The PDK used here is ASAP7 with modified .lib files: the timing, capacitance and power values were changed, while the .lef, .gds and wire RC files are unchanged. All results below are for the modified .lib, and differ from what the original PDK gives.

[src/rtl/dm_cache.sv]
// Direct-mapped, write-back, write-allocate data cache with 16-byte lines and 0-cycle hits.
// Define DM_CACHE_PERF_EN to build the hit/miss counters; otherwise both outputs are tied to 0.
module dm_cache #(
    parameter int NUM_SETS = 8
) (
    input  logic         clk,
    input  logic         reset,
    input  logic         mem_read,
    input  logic         mem_write,
    input  logic [15:0]  mem_address,
    input  logic [15:0]  mem_wdata,
    input  logic [1:0]   mem_byte_enable,
    output logic         mem_resp,
    output logic [15:0]  mem_rdata,
    output logic         pmem_read,
    output logic         pmem_write,
    output logic [15:0]  pmem_address,
    output logic [127:0] pmem_wdata,
    input  logic [127:0] pmem_rdata,
    input  logic         pmem_resp,
    output logic [15:0]  hit_count,
    output logic [15:0]  miss_count
);
    localparam int INDEX_W = $clog2(NUM_SETS);
    localparam int TAG_W   = 12 - INDEX_W;

    typedef enum logic [1:0] {IDLE, WRITEBACK, FILL} state_t;

    state_t state, state_next;

    logic [NUM_SETS-1:0] valid;
    logic [NUM_SETS-1:0] dirty;
    logic [TAG_W-1:0]    tag_arr  [NUM_SETS];
    logic [127:0]        data_arr [NUM_SETS];

    // Request address captured when a miss starts, so a dropped request can still finish cleanly.
    logic [TAG_W-1:0]   req_tag;
    logic [INDEX_W-1:0] req_index;

    logic [TAG_W-1:0]   addr_tag;
    logic [INDEX_W-1:0] addr_index;
    logic [6:0]         bit_lo;
    logic [6:0]         bit_hi;
    logic [15:0]        word_data;
    logic               req;
    logic               hit;
    logic               hit_wr_en;
    logic               fill_en;
    logic               miss_start;
    logic               unused_addr_bit;

    assign addr_tag        = mem_address[15:4+INDEX_W];
    assign addr_index      = mem_address[3+INDEX_W:4];
    assign bit_lo          = {mem_address[3:1], 4'b0000};
    assign bit_hi          = {mem_address[3:1], 4'b1000};
    assign word_data       = data_arr[addr_index][bit_lo +: 16];
    assign req             = mem_read | mem_write;
    assign hit             = valid[addr_index] && (tag_arr[addr_index] == addr_tag);
    assign unused_addr_bit = mem_address[0];

    always_comb begin
        // NOTE: every output of this block gets a default first, so no path can infer a latch.
        state_next   = state;
        mem_resp     = 1'b0;
        mem_rdata    = '0;
        pmem_read    = 1'b0;
        pmem_write   = 1'b0;
        pmem_address = '0;
        pmem_wdata   = '0;
        hit_wr_en    = 1'b0;
        fill_en      = 1'b0;
        miss_start   = 1'b0;
        case (state)
            IDLE: begin
                if (req) begin
                    if (hit) begin
                        mem_resp  = 1'b1;
                        mem_rdata = word_data;
                        hit_wr_en = mem_write;
                    end else begin
                        miss_start = 1'b1;
                        state_next = (valid[addr_index] && dirty[addr_index]) ? WRITEBACK : FILL;
                    end
                end
            end
            WRITEBACK: begin
                pmem_write   = 1'b1;
                pmem_address = {tag_arr[req_index], req_index, 4'b0000};
                pmem_wdata   = data_arr[req_index];
                if (pmem_resp) state_next = FILL;
            end
            FILL: begin
                pmem_read    = 1'b1;
                pmem_address = {req_tag, req_index, 4'b0000};
                if (pmem_resp) begin
                    fill_en    = 1'b1;
                    state_next = IDLE;
                end
            end
            default: state_next = IDLE;
        endcase
    end

    always_ff @(posedge clk or posedge reset) begin
        // NOTE: state registers use non-blocking assignments so every flop samples pre-edge values.
        if (reset) begin
            state     <= IDLE;
            valid     <= '0;
            dirty     <= '0;
            req_tag   <= '0;
            req_index <= '0;
        end else begin
            state <= state_next;
            if (miss_start) begin
                req_tag   <= addr_tag;
                req_index <= addr_index;
            end
            if (fill_en) begin
                valid[req_index] <= 1'b1;
                dirty[req_index] <= 1'b0;
            end
            if (hit_wr_en && (mem_byte_enable != 2'b00)) dirty[addr_index] <= 1'b1;
        end
    end

    // NOTE: tag and data arrays are deliberately not reset; clearing valid makes their contents irrelevant.
    always_ff @(posedge clk) begin
        if (fill_en) begin
            data_arr[req_index] <= pmem_rdata;
            tag_arr[req_index]  <= req_tag;
        end
        if (hit_wr_en) begin
            if (mem_byte_enable[0]) data_arr[addr_index][bit_lo +: 8] <= mem_wdata[7:0];
            if (mem_byte_enable[1]) data_arr[addr_index][bit_hi +: 8] <= mem_wdata[15:8];
        end
    end

`ifdef DM_CACHE_PERF_EN
    logic        after_fill;
    logic [15:0] hit_cnt_q;
    logic [15:0] miss_cnt_q;

    // A response in the cycle right after a fill belongs to the miss, not to a hit.
    always_ff @(posedge clk or posedge reset) begin
        if (reset) begin
            after_fill <= 1'b0;
            hit_cnt_q  <= '0;
            miss_cnt_q <= '0;
        end else begin
            after_fill <= fill_en;
            if (mem_resp && !after_fill) hit_cnt_q <= hit_cnt_q + 16'd1;
            if (miss_start) miss_cnt_q <= miss_cnt_q + 16'd1;
        end
    end

    assign hit_count  = hit_cnt_q;
    assign miss_count = miss_cnt_q;
`else
    assign hit_count  = '0;
    assign miss_count = '0;
`endif

endmodule

[config.mk]
export PLATFORM = asap7
export DESIGN_NAME = dm_cache
export DESIGN_NICKNAME = d
export VERILOG_FILES = /design/src/rtl/dm_cache.sv
export SDC_FILE = /design/constraint.sdc
export NUM_CORES = 2
export LEC_CHECK = 0
export BC_NLDM_LIB_FILES = /design/modified/asap7sc7p5t_AO_RVT_FF_nldm_211120.lib /design/modified/asap7sc7p5t_INVBUF_RVT_FF_nldm_220122.lib /design/modified/asap7sc7p5t_OA_RVT_FF_nldm_211120.lib /design/modified/asap7sc7p5t_SIMPLE_RVT_FF_nldm_211120.lib /design/modified/asap7sc7p5t_SEQ_RVT_FF_nldm_220123.lib
export BUFFER_PORTS_ARGS = -buffer_cell BUFx2_ASAP7_75t_R
export CORE_ASPECT_RATIO = 0.6
export CORE_MARGIN = 1
export CORE_UTILIZATION = 50
export CORNER = BC
export DETAILED_ROUTE_END_ITERATION = 16
export PLACE_DENSITY = 0.66
export SLEW_MARGIN = 0
export SYNTH_ARGS = -nofsm -noshare
export SYNTH_HDL_FRONTEND = slang
export SYNTH_SLANG_ARGS = --single-unit
[constraint.sdc]
# times in ps, capacitances in fF
create_clock -name clk -period 769 [get_ports clk]
set_input_delay 153.8 -clock clk [delete_from_list [all_inputs] [get_ports clk]]
set_output_delay 153.8 -clock clk [all_outputs]
set_load 1 [all_outputs]
[asap7_excerpts/config.mk]
# Some lines of asap7/config.mk
# A value set with ?= is a default, which the design's own settings replace.
export DONT_USE_CELLS          = *x1p*_ASAP7* *xp*_ASAP7*
export DONT_USE_CELLS          += SDF* ICG*
export PLACE_DENSITY ?= 0.60
export MIN_ROUTING_LAYER       ?= M2
export MIN_CLK_ROUTING_LAYER   ?= M4
export MAX_ROUTING_LAYER       ?= M7
[asap7_excerpts/tech.lef]
# Some lines of asap7/lef/asap7_tech_1x_201209.lef
LAYER M2
  TYPE ROUTING ;
  DIRECTION HORIZONTAL ;
  WIDTH 0.018 ;
  PITCH 0.045 0.036 ;
END M2
LAYER M3
  TYPE ROUTING ;
  DIRECTION VERTICAL ;
  PITCH 0.036 ;
  WIDTH 0.018 ;
END M3
LAYER M4
  TYPE ROUTING ;
  DIRECTION HORIZONTAL ;
  PITCH 0.048 ;
  WIDTH 0.024 ;
END M4
LAYER M5
  TYPE ROUTING ;
  DIRECTION VERTICAL ;
  PITCH 0.048 ;
  WIDTH 0.024 ;
END M5
LAYER M6
  TYPE ROUTING ;
  DIRECTION HORIZONTAL ;
  PITCH 0.064 ;
  WIDTH 0.032 ;
END M6
LAYER M7
  TYPE ROUTING ;
  DIRECTION VERTICAL ;
  PITCH 0.064 ;
  WIDTH 0.032 ;
  TYPE ROUTING ;
  DIRECTION VERTICAL ;
END M7
# Some lines of asap7/lef/asap7sc7p5t_28_R_1x_220121a.lef
SITE asap7sc7p5t
  CLASS CORE ;
  SIZE 0.054 BY 0.270 ;
END asap7sc7p5t
[asap7_excerpts/setRC.tcl]
# Some lines of asap7/setRC.tcl
# kohm/um and fF/um, for estimates until the routed wires are extracted.
set_layer_rc -layer M2 -resistance 4.62311E-02 -capacitance 1.84542E-01
set_layer_rc -layer M3 -resistance 3.63251E-02 -capacitance 1.53955E-01
set_layer_rc -layer M4 -resistance 2.03083E-02 -capacitance 1.89434E-01
set_layer_rc -layer M5 -resistance 1.93005E-02 -capacitance 1.71593E-01
set_layer_rc -layer M6 -resistance 1.18619E-02 -capacitance 1.76146E-01
set_layer_rc -layer M7 -resistance 1.25311E-02 -capacitance 1.47030E-01
set_wire_rc -signal -resistance 3.23151E-02 -capacitance 1.73323E-01
set_wire_rc -clock -resistance 5.13971E-02 -capacitance 1.44549E-01
[asap7_excerpts/modified/cells.lib]
/* Modified .lib (not the original ASAP7 values) */
/* An excerpt, not the whole library; the values are the modified ones that the flow read. Cells:
   for some kinds of gate, the type with the most instances after synthesis. It also covers part of
   the worst setup path after layout. Some of that path's arcs have their delay table, with only the
   index points near the path's slews and loads. Further tables are examples, with their first few
   index points only. Units and nominal conditions, the same in each file, are given once.
   Everything else is left out. */
/* /design/modified/asap7sc7p5t_AO_RVT_FF_nldm_211120.lib (modified) */
library (asap7sc7p5t_AO_RVT_FF_nldm_211120) {
  delay_model : table_lookup;
  capacitive_load_unit (1,ff);
  leakage_power_unit : "1pW";
  time_unit : "1ps";
  voltage_unit : "1V";
  nom_voltage : 0.77;
  lu_table_template (delay_template_7x7_x1) {
    variable_1 : input_net_transition;
    variable_2 : total_output_net_capacitance;
  }
  power_lut_template (power_template_7x7_x1) {
    variable_1 : input_transition_time;
    variable_2 : total_output_net_capacitance;
  }
  cell (AO21x1_ASAP7_75t_R) {
    area : 0.08748;
    pin (Y) {
      direction : output;
      function : "(A1 * A2) + (B)";
      timing () {
        related_pin : "A1";
        timing_sense : positive_unate;
        timing_type : combinational;
        cell_fall (delay_template_7x7_x1) {
          index_1 ("80, 160, 320");
          index_2 ("0.72, 1.44");
          values ( \
            "41.5659, 45.0158", \
            "54.3469, 58.0406", \
            "73.9698, 78.0437" \
          );
        }
      }
    }
    pin (A1) {
      direction : input;
      capacitance : 0.638608;
    }
    pin (A2) {
      direction : input;
      capacitance : 0.653198;
    }
    pin (B) {
      direction : input;
      capacitance : 0.653497;
    }
  }
  cell (AOI21x1_ASAP7_75t_R) {
    area : 0.11664;
    leakage_power () {
      value : 52.5152;
    }
    pin (Y) {
      direction : output;
      function : "(!A1 * !B) + (!A2 * !B)";
      internal_power () {
        related_pin : "B";
        when : "(!A1 * !A2)";
        rise_power (power_template_7x7_x1) {
          index_1 ("5, 10, 20");
          index_2 ("0.36, 0.72, 1.44");
          values ( \
            "0.27608, 0.280145, 0.284369", \
            "0.271434, 0.273689, 0.277667", \
            "0.275042, 0.275849, 0.277296" \
          );
        }
      }
    }
    pin (A1) {
      direction : input;
      capacitance : 1.27698;
    }
    pin (A2) {
      direction : input;
      capacitance : 1.12246;
    }
    pin (B) {
      direction : input;
      capacitance : 1.27887;
    }
  }
}
/* /design/modified/asap7sc7p5t_INVBUF_RVT_FF_nldm_220122.lib (modified) */
library (asap7sc7p5t_INVBUF_RVT_FF_nldm_211120) {
  lu_table_template (delay_template_7x7_x1) {
    variable_1 : input_net_transition;
    variable_2 : total_output_net_capacitance;
  }
  cell (BUFx10_ASAP7_75t_R) {
    area : 0.20412;
    pin (Y) {
      direction : output;
      function : "A";
      timing () {
        related_pin : "A";
        timing_sense : positive_unate;
        timing_type : combinational;
        cell_fall (delay_template_7x7_x1) {
          index_1 ("40, 80");
          index_2 ("46.08, 92.16");
          values ( \
            "73.5589, 95.5685", \
            "89.5328, 111.764" \
          );
        }
      }
    }
    pin (A) {
      direction : input;
      capacitance : 1.02826;
    }
  }
  cell (BUFx2_ASAP7_75t_R) {
    area : 0.0729;
    leakage_power () {
      value : 86.1088;
    }
    pin (Y) {
      direction : output;
      function : "A";
      timing () {
        related_pin : "A";
        timing_sense : positive_unate;
        timing_type : combinational;
        cell_fall (delay_template_7x7_x1) {
          index_1 ("10, 20");
          index_2 ("1.44, 2.88, 5.76");
          values ( \
            "28.5627, 32.7657, 39.9595", \
            "34.5013, 38.7209, 45.9198" \
          );
        }
      }
    }
    pin (A) {
      direction : input;
      capacitance : 0.444322;
    }
  }
  cell (BUFx3_ASAP7_75t_R) {
    area : 0.08748;
    pin (Y) {
      direction : output;
      function : "A";
      timing () {
        related_pin : "A";
        timing_sense : positive_unate;
        timing_type : combinational;
        cell_fall (delay_template_7x7_x1) {
          index_1 ("80, 160");
          index_2 ("11.52, 23.04");
          values ( \
            "71.8527, 89.3249", \
            "90.1447, 107.723" \
          );
        }
      }
    }
    pin (A) {
      direction : input;
      capacitance : 0.534005;
    }
  }
  cell (INVx1_ASAP7_75t_R) {
    area : 0.04374;
    leakage_power () {
      value : 36.5301;
    }
    pin (Y) {
      direction : output;
      function : "!A";
      timing () {
        related_pin : "A";
        timing_sense : negative_unate;
        timing_type : combinational;
        cell_rise (delay_template_7x7_x1) {
          index_1 ("5, 10, 20");
          index_2 ("0.72, 1.44");
          values ( \
            "10.1417, 13.9979", \
            "13.0277, 17.2816", \
            "17.1121, 22.7626" \
          );
        }
      }
    }
    pin (A) {
      direction : input;
      capacitance : 0.656367;
    }
  }
}
/* /design/modified/asap7sc7p5t_OA_RVT_FF_nldm_211120.lib (modified) */
library (asap7sc7p5t_OA_RVT_FF_nldm_211120) {
  lu_table_template (delay_template_7x7_x1) {
    variable_1 : input_net_transition;
    variable_2 : total_output_net_capacitance;
  }
  power_lut_template (power_template_7x7_x1) {
    variable_1 : input_transition_time;
    variable_2 : total_output_net_capacitance;
  }
  cell (OA211x2_ASAP7_75t_R) {
    area : 0.11664;
    leakage_power () {
      value : 70.3168;
    }
    pin (Y) {
      direction : output;
      function : "(A1 * B * C) + (A2 * B * C)";
      timing () {
        related_pin : "A2";
        timing_sense : positive_unate;
        timing_type : combinational;
        cell_fall (delay_template_7x7_x1) {
          index_1 ("5, 10, 20, 40");
          index_2 ("1.44, 2.88");
          values ( \
            "23.375, 26.3121", \
            "24.7354, 27.6608", \
            "27.9475, 30.8733", \
            "33.8675, 36.7693" \
          );
        }
      }
      internal_power () {
        related_pin : "C";
        when : "(!A1 * A2 * B)";
        rise_power (power_template_7x7_x1) {
          index_1 ("5, 10");
          index_2 ("1.44, 2.88");
          values ( \
            "0.266058, 0.273013", \
            "0.263591, 0.270311" \
          );
        }
      }
    }
    pin (A1) {
      direction : input;
      capacitance : 0.481638;
    }
    pin (A2) {
      direction : input;
      capacitance : 0.507673;
    }
    pin (B) {
      direction : input;
      capacitance : 0.388945;
    }
    pin (C) {
      direction : input;
      capacitance : 0.398062;
    }
  }
}
/* /design/modified/asap7sc7p5t_SIMPLE_RVT_FF_nldm_211120.lib (modified) */
library (asap7sc7p5t_SIMPLE_RVT_FF_nldm_250407) {
  lu_table_template (delay_template_7x7) {
    variable_1 : input_net_transition;
    variable_2 : total_output_net_capacitance;
  }
  cell (AND3x1_ASAP7_75t_R) {
    area : 0.08748;
    cell_leakage_power : 47.7169;
    leakage_power () {
      value : 47.7169;
    }
    pin (Y) {
      direction : output;
      function : "(A * B * C)";
      timing () {
        related_pin : "A";
        timing_sense : positive_unate;
        timing_type : combinational;
        cell_rise (delay_template_7x7) {
          index_1 ("5, 10");
          index_2 ("0.72, 1.44, 2.88");
          values ( \
            "21.4861, 24.9781, 30.941", \
            "23.199, 26.6716, 32.6252" \
          );
        }
      }
    }
    pin (A) {
      direction : input;
      capacitance : 0.672922;
    }
    pin (B) {
      direction : input;
      capacitance : 0.63082;
    }
    pin (C) {
      direction : input;
      capacitance : 0.66478;
    }
  }
  cell (NAND2x1_ASAP7_75t_R) {
    area : 0.08748;
    cell_leakage_power : 57.688;
    leakage_power () {
      value : 57.688;
    }
    pin (Y) {
      direction : output;
      function : "(!A) + (!B)";
      timing () {
        related_pin : "A";
        timing_sense : negative_unate;
        timing_type : combinational;
        cell_rise (delay_template_7x7) {
          index_1 ("5, 10");
          index_2 ("0.72, 1.44, 2.88");
          values ( \
            "8.14269, 10.2451, 14.3318", \
            "9.86368, 11.9786, 16.0931" \
          );
        }
      }
    }
    pin (A) {
      direction : input;
      capacitance : 0.830815;
    }
    pin (B) {
      direction : input;
      capacitance : 0.832023;
    }
  }
  cell (NOR2x1_ASAP7_75t_R) {
    area : 0.08748;
    cell_leakage_power : 39.9094;
    leakage_power () {
      value : 39.9094;
    }
    pin (Y) {
      direction : output;
      function : "(!A * !B)";
      timing () {
        related_pin : "A";
        timing_sense : negative_unate;
        timing_type : combinational;
        cell_rise (delay_template_7x7) {
          index_1 ("5, 10");
          index_2 ("0.72, 1.44, 2.88");
          values ( \
            "9.88478, 12.6369, 18.0196", \
            "11.6603, 14.5002, 19.9099" \
          );
        }
      }
    }
    pin (A) {
      direction : input;
      capacitance : 1.01318;
    }
    pin (B) {
      direction : input;
      capacitance : 1.0269;
    }
  }
  cell (OR3x1_ASAP7_75t_R) {
    area : 0.08748;
    cell_leakage_power : 45.1402;
    leakage_power () {
      value : 45.1402;
    }
    pin (Y) {
      direction : output;
      function : "(A) + (B) + (C)";
      timing () {
        related_pin : "A";
        timing_sense : positive_unate;
        timing_type : combinational;
        cell_rise (delay_template_7x7) {
          index_1 ("5, 10");
          index_2 ("0.72, 1.44");
          values ( \
            "10.5847, 12.7901", \
            "12.0757, 14.2839" \
          );
        }
      }
    }
    pin (A) {
      direction : input;
      capacitance : 0.647158;
    }
    pin (B) {
      direction : input;
      capacitance : 0.607055;
    }
    pin (C) {
      direction : input;
      capacitance : 0.639805;
    }
  }
  cell (TIEHIx1_ASAP7_75t_R) {
    area : 0.04374;
    cell_leakage_power : 0.579447;
    leakage_power () {
      value : 0.579447;
    }
    pin (H) {
      direction : output;
      function : "1";
    }
  }
  cell (XOR2x1_ASAP7_75t_R) {
    area : 0.17496;
    cell_leakage_power : 142.839;
    leakage_power () {
      value : 142.839;
    }
    pin (Y) {
      direction : output;
      function : "(A * !B) + (!A * B)";
      timing () {
        related_pin : "A";
        timing_sense : non_unate;
        timing_type : combinational;
        cell_rise (delay_template_7x7) {
          index_1 ("5, 10");
          index_2 ("0.72, 1.44");
          values ( \
            "10.7185, 13.32", \
            "12.2115, 14.8248" \
          );
        }
      }
    }
    pin (A) {
      direction : input;
      capacitance : 1.70045;
    }
    pin (B) {
      direction : input;
      capacitance : 1.69692;
    }
  }
}
/* /design/modified/asap7sc7p5t_SEQ_RVT_FF_nldm_220123.lib (modified) */
library (asap7sc7p5t_SEQ_RVT_FF_nldm_220123) {
  lu_table_template (delay_template_7x7) {
    variable_1 : input_net_transition;
    variable_2 : total_output_net_capacitance;
  }
  power_lut_template (passive_power_template_7x1) {
    variable_1 : input_transition_time;
  }
  cell (DFFASRHQNx1_ASAP7_75t_R) {
    area : 0.37908;
    pin (QN) {
      direction : output;
      function : "IQN";
      timing () {
        related_pin : "CLK";
        timing_sense : non_unate;
        timing_type : rising_edge;
        cell_fall (delay_template_7x7) {
          index_1 ("20, 40");
          index_2 ("5.76, 11.52");
          values ( \
            "78.3417, 98.3786", \
            "83.6893, 103.738" \
          );
        }
      }
    }
    pin (CLK) {
      direction : input;
      capacitance : 0.49812;
    }
    pin (D) {
      direction : input;
      capacitance : 0.617195;
    }
    pin (RESETN) {
      direction : input;
      capacitance : 0.79488;
    }
    pin (SETN) {
      direction : input;
      capacitance : 1.15282;
    }
    ff (IQN,IQNN) {
      clear : "!SETN";
      clocked_on : "CLK";
      next_state : "!D";
      preset : "!RESETN";
    }
  }
  cell (DFFHQNx1_ASAP7_75t_R) {
    area : 0.2916;
    leakage_power () {
      value : 113.024;
    }
    pin (QN) {
      direction : output;
      function : "IQN";
    }
    pin (CLK) {
      direction : input;
      capacitance : 0.51679;
      internal_power () {
        when : "(!D * !QN)";
        fall_power (passive_power_template_7x1) {
          index_1 ("5, 10, 20");
          values ( \
            "0.905123, 0.897817, 0.891314" \
          );
        }
      }
    }
    pin (D) {
      direction : input;
      capacitance : 0.615136;
    }
    ff (IQN,IQNN) {
      clocked_on : "CLK";
      next_state : "!D";
    }
  }
}
The following results are with the modified .lib, not the original.
== Yosys cells after proc, flatten, opt, wreduce, memory -nomap -nowiden ==
Memory sizes are Yosys's and may differ from the RTL's.
Index checks and enable logic that the tools add are counted.
Operators by class
  add/sub/neg operators: 2
  magnitude comparators: 4
  equal/unequal tests: 7
  shift operators: 5
  multiplexer cells: 173
  bitwise gates (word level): 133
  reduce and logical (&&, ||, !) cells: 9
Operators with widths (number)
  $mux W128: 5
  $shift A8 B9 Y128 const A: 2
  $shiftx A8 B9 Y128: 2
  $mux W1: 151
  $or A1 B1 Y1: 129
  $reduce_or A128 Y1: 1
  $shiftx A128 B8 Y16: 1
  $mux W16: 3
  $pmux W16 S2: 1
  $neg A7 Y9: 2
  $mux W8: 2
  $or A8 B8 Y8: 2
  $mux W2: 5
  $eq A9 B9 Y1: 1
  $and A8 B8 Y8: 1
  $lt A3 B4 Y1 const B: 2
  $ne A2 B2 Y1 const B: 4
  $not A8 Y8: 1
  $bmux W1 S3: 2
  $demux W1 S3: 2
  $ge A3 B1 Y1 const B: 2
  $pmux W2 S3: 1
  $logic_and A1 B1 Y1: 5
  $reduce_and A4 Y1: 1
  5 further kinds: 5
Storage, ports and cells
  flip-flop bits (word level): 30
  RAM bits: 1096
  memories kept: 2
Memory list
  data_arr: depth 8, bits a word 128, rd ports 2, clocked after memory_dff 0, write ports 1, RTL line 34  | logic [127:0] data_arr [NUM_SETS];
  tag_arr: depth 8, bits a word 9, rd ports 2, clocked after memory_dff 0, write ports 1, RTL line 33  | logic [TAG_W-1:0] tag_arr [NUM_SETS];

== Logic depth before layout (Yosys ltp) ==
  depth in word-level cells: 11
  gate-level depth with buffers: 16
  mapped depth without buffers: 10

== Worst setup path after synthesis ==
OpenSTA, ideal clock, no wires.
  path type: input port to output port
  from: input port mem_address[4]
  to: output port mem_rdata[13]
  arrival time: 580.6 ps
  setup slack: 34.6 ps
  cell stages on the path: 12
  path through: BUFx12f BUFx4f OA211x2 AO21x1 AO221x1 XNOR2x2 AND4x2 BUFx6f BUFx2 AND3x1 BUFx3 AND3x1
Between the ends
  longest elaborated chain between the ends: 6
  elaborated cells on any way between the ends: 10
  those cells by class: 1 x eq/ne; 1 x shift; 5 x mux; 1 x reduce/logical; 2 x memory
Ends and longest elaborated chain
  start: declaration: RTL line 10  | input logic [15:0] mem_address,
  branches (longest 3 deep; another with $mem_v2 Z8 W128)
  $mux W16 *: RTL line 76  | if (hit) begin
  $mux W16 *: RTL line 75  | if (req) begin
  $mux W16 *: RTL line 73  | case (state)
  end: declaration: RTL line 14  | output logic [15:0] mem_rdata,
Mark *: on every way between the ends. The select of a mux whose other input is x is not followed.

== Worst setup path in the final report ==
  from: register req_index[2]
  to: output port pmem_wdata[19]
Between the ends
  longest elaborated chain between the ends: 2
Ends and longest elaborated chain
  start: declaration: RTL line 38  | logic [INDEX_W-1:0] req_index;
  start signal: assignment: RTL line 116  | req_index <= addr_index;
  $mem_v2 Z8 W128
  $mux W128: RTL line 73
  end: declaration: RTL line 18  | output logic [127:0] pmem_wdata,
Every way passes these cells.

== The excerpt's cells in the synthesized netlist ==
Instances and area
  AOI21x1: number 1152, area 134.369 um^2
  DFFHQNx1: number 1096, area 319.594 um^2
  OA211x2: number 1077, area 125.621 um^2
  AND3x1: number 1051, area 91.941 um^2
  NAND2x1: number 986, area 86.255 um^2
  BUFx2: number 677, area 49.353 um^2
  INVx1: number 665, area 29.087 um^2
  AO21x1: number 438, area 38.316 um^2
  OR3x1: number 308, area 26.944 um^2
  NOR2x1: number 186, area 16.271 um^2
  BUFx3: number 89, area 7.786 um^2
  DFFASRHQNx1: number 30, area 11.372 um^2
  XOR2x1: number 1, area 0.175 um^2
  TIEHIx1: number 1, area 0.044 um^2
  types not in the excerpt (30): number 620, area 76.137 um^2
  total: number 8377, area 1013.266 um^2

== Cell delays on the worst setup path of the routed design ==
Extracted parasitics: loads include the wires, and delays are computed at the effective capacitance, not at the whole load.
Launch
  path type: flip-flop to output port
  clock arrival at the launching flip-flop: 154.8 ps
Arc by arc
  DFFASRHQNx1: arc CLK -> QN, transitions rise -> fall, wire delay to the input 0.0 ps, input slew 28.6 ps, fanout 7, load 10.69 fF, cell delay 96.3 ps
  BUFx3: arc A -> Y, transitions fall -> fall, wire delay to the input 3.1 ps, input slew 88.5 ps, fanout 15, load 14.90 fF, cell delay 75.1 ps
  BUFx10: arc A -> Y, transitions fall -> fall, wire delay to the input 3.5 ps, input slew 62.6 ps, fanout 94, load 79.22 fF, cell delay 73.2 ps
  AO21x1: arc A1 -> Y, transitions fall -> fall, wire delay to the input 72.9 ps, input slew 242.7 ps, fanout 1, load 1.05 fF, cell delay 66.2 ps
  AO21x1: arc A2 -> Y, transitions fall -> fall, wire delay to the input 0.1 ps, input slew 18.5 ps, fanout 1, load 0.59 fF, cell delay 24.0 ps
  OA211x2: arc A2 -> Y, transitions fall -> fall, wire delay to the input 0.0 ps, input slew 12.9 ps, fanout 1, load 0.51 fF, cell delay 23.8 ps
  BUFx2: arc A -> Y, transitions fall -> fall, wire delay to the input 0.0 ps, input slew 10.9 ps, fanout 1, load 1.11 fF, cell delay 28.1 ps
At the end point
  arrival time: 621.2 ps
  required time: 615.2 ps
  setup slack: -6.0 ps

The following results are with the modified .lib, not the original.
==> metrics <==
first-pass GRT wire length=46800 um; Crit Path Max Fanout=94; Max clock buf depth=3; GR Overflow Total=0; initial DRC count=2472; die height=36.9 um; CTS buffer count=69; Inst Count DP=8636; Post-Synthesis Cells=8377; FF-to-FF Start=req_index[2]$_DFFE_PP0P_; Crit path depth=6; Antenna diodes=0; slack of the critical path=-5.98 ps; top-area cell type share of the netlist area=31.5%; relative slew slack=7.48%; CTS tree=built; sequential element share of the synthesized area=32.7%; most instantiated cells after synthesis=1152 x AOI21x1, 1096 x DFFHQNx1, 1077 x OA211x2; DR vias=86100; Final Setup Violations=10; Final Slew Violations=0; Req. time, crit path=615 ps; # DRC=0; worst r2r dst=data_arr[6][35]$_DFFE_PP_; Fin. Hold Viols=0; CP max stage delay=96 ps; CP Launch Type=flop; Die X=60.1 um; ranking of synthesized cells by area=DFFHQNx1 32%, AOI21x1 13%, OA211x2 12%, AND3x1 9.1%, NAND2x1 8.5%; Pleak=0.518 uW; total negative slack=-31.1 ps; worst skew pair latency=157 ps; syn avg cell area=0.121 um2; Initial Utilization=50.5%; Port Buffers=324; Setup Skew=17.2 ps; yosys warns=1; DR pass1 iterations=5; Clock Tree Root=BUFx16f; reg2reg path depth=8; Placed Area=1020 um2; post-synth cell types=44; Non-Filler Instances=8766; Synth area leader=DFFHQNx1; pin count of the biggest net entering global routing=106; I/O pin total=362; Cell Area, Synth=1010 um2; Sequential Area=331 um2; pwr dens=13500 nW/um2; slowest stage cell, crit path=DFFASRHQNx1; die area=2220 um2; unrepaired setup endpoints after global routing=yes; core area=2010 um2; Critical Path Source=req_index[2]$_DFFE_PP0P_; period utilisation layout=101%; CP dominant cell by count=AO21x1; H-Tree Depth=3; Hold Crit Class=primary input to flop; hpwl dp=23800 um; worst slew pin tran=296 ps; average wire per standard cell=3.88 um; register-to-register setup slack=158 ps; Core Util, Final=52.9%; Max VDD drop=0.00492 V; crit path buf inv count=3; Detail Route Antenna Nets=0; Worst Setup EP=pmem_wdata[19]; Via-to-Cell Ratio=9.82; CP arrival=621 ps; Max-cap violations=0; top-count cell post-synth=AOI21x1; status=complete, but fails checks; vias in the first global route=69900; minimum clock period after layout=775 ps; cell row count=128; Final nets=8498; Crit path max-delay family=buffers and inverters; design area=1060 um2; f_max=1290 MHz; Routability Congestion=0.618; FFs w/ async S/R, synth=2.66%; Routed WL=34100 um; nature of the critical path endpoint=output port; clock sinks=1126; Synth Register Bits=1126; area used by multi-input combinational logic=585 um2; share of cells above drive strength 1=26.2%; number of fill cells in the layout=10100; P&R area growth vs syn=4.82%; clk slew on worst S/H paths=29 ps; GR Util All Layers=17.6%; failing checks=negative setup slack; Setup Crit Path Kind=flop to output port; cells along the critical path=BUFx3, BUFx10, AO21x1, AO21x1, OA211x2, BUFx2; Main synth FF type=DFFHQNx1
-- per-layer routing --
layer	vias up	part of all wire [%]	wire, um	GRT usage (%)
M6	4	0.12	40	0.0719
M3	8735	44	15100	32.8
M2	46900	34	11600	41.8
M4	999	17	5920	7.51
M7	-	0.021	7	0.0602
M1	29400	-	-	-
M5	23	4.1	1380	4.19
-- stage by stage --
stage | hold WS [ps] | setup WS, ps | power [uW]
2_1_floorplan | 42.8 | 34.6 | 11100
3_3_place_gp | 44.2 | 14.1 | 12000
3_5_place_dp | 43.9 | 11.4 | 12100
4_1_cts | 2.76 | 0.351 | 14200
5_1_grt | 11.7 | -5.27 | 14700
6_report | 23.1 | -5.98 | 14400
-- where the power goes --
group / leakage [uW] / total [uW] / switching (uW) / internal, uW
clock network: 0.0393 / 2240 / 836 / 1410
logic: 0.361 / 6130 / 3140 / 2990
registers: 0.117 / 6020 / 1000 / 5010
total: 0.518 / 14400 / 4970 / 9410
-- registers in the layout, summed over array words and instances, names as in the netlist --
| register | cells |
|---|---|
| tag_arr | 72 |
| state | 2 |
| req_tag | 9 |
| data_arr | 1024 |
| dirty | 8 |
| valid | 8 |
| req_index | 3 |
-- worst min-delay path by stage --
stage | start | to | cells after the start
after global placement | valid[7]$_DFFE_PP0P_ | valid[7]$_DFFE_PP0P_ | 1
final | mem_address[7] | req_tag[0]$_DFFE_PP0P_ | 2
after detailed placement | valid[3]$_DFFE_PP0P_ | valid[3]$_DFFE_PP0P_ | 1
after global routing | mem_address[15] | req_tag[8]$_DFFE_PP0P_ | 2
after CTS | mem_address[7] | req_tag[0]$_DFFE_PP0P_ | 2
after floorplan | valid[1]$_DFFE_PP0P_ | valid[1]$_DFFE_PP0P_ | 1
-- placed cells by master (no fill, tap or decap), types with 22 or more instances in the layout --
| cell type | instances |
|---|---|
| AND2x2 | 40 |
| AND3x1 | 1050 |
| AND4x1 | 42 |
| AND5x1 | 97 |
| AO21x1 | 416 |
| AO21x2 | 22 |
| AO33x2 | 26 |
| AOI21x1 | 1152 |
| BUFx2 | 323 |
| BUFx24 | 77 |
| BUFx3 | 188 |
| BUFx6f | 148 |
| DFFASRHQNx1 | 30 |
| DFFHQNx1 | 1096 |
| INVx1 | 660 |
| NAND2x1 | 985 |
| NAND2x2 | 127 |
| NOR2x1 | 185 |
| OA211x2 | 1077 |
| OA21x2 | 93 |
| OR3x1 | 308 |
| OR4x1 | 52 |
| TIEHIx1 | 30 |
| TIELOx1 | 36 |
-- timing repair --
action                     in CTS  in global routing
cloned                          1                  0
setup endpoints to repair     127                 41
hold buffers                    0                  0
pin swaps                       0                  1
gates resized for setup        10                 10
setup buffers                   5                  4
-- area by class of cell --
type,instances,area share (%)
Clock inverter,22,0.170
Timing Repair Buffer,664,6.00
Inverter,666,2.78
Multi-Input combinational cell,5737,55.0
Sequential cell,1126,31.2
Clock buffer,98,3.50
Tie cell,66,0.272
Timing Repair inverter,1,0.00824
Tap cell,386,1.06
-- cell families after synthesis --
| family | after synthesis | share of synthesized area (%) |
|---|---|---|
| AO/OA/AOI/OAI | 2835 | 31.4 |
| buffers and inverters | 1512 | 9.68 |
| XOR/XNOR | 2 | 0.0331 |
| AND/OR/NAND/NOR | 2900 | 26.2 |
| other | 2 | 0.00863 |
| flip-flops | 1126 | 32.7 |
-- worst register-to-register path, stage by stage, from the launching register on --
cell and delay (ps):
DFFASRHQNx1 97, BUFx3 115, NOR2x1 111, AND2x2 50, AO21x2 55, BUFx6f 63, BUFx6f 50, AND3x1 28
AOI21x1 15
Power figures use the tool's default switching activity.
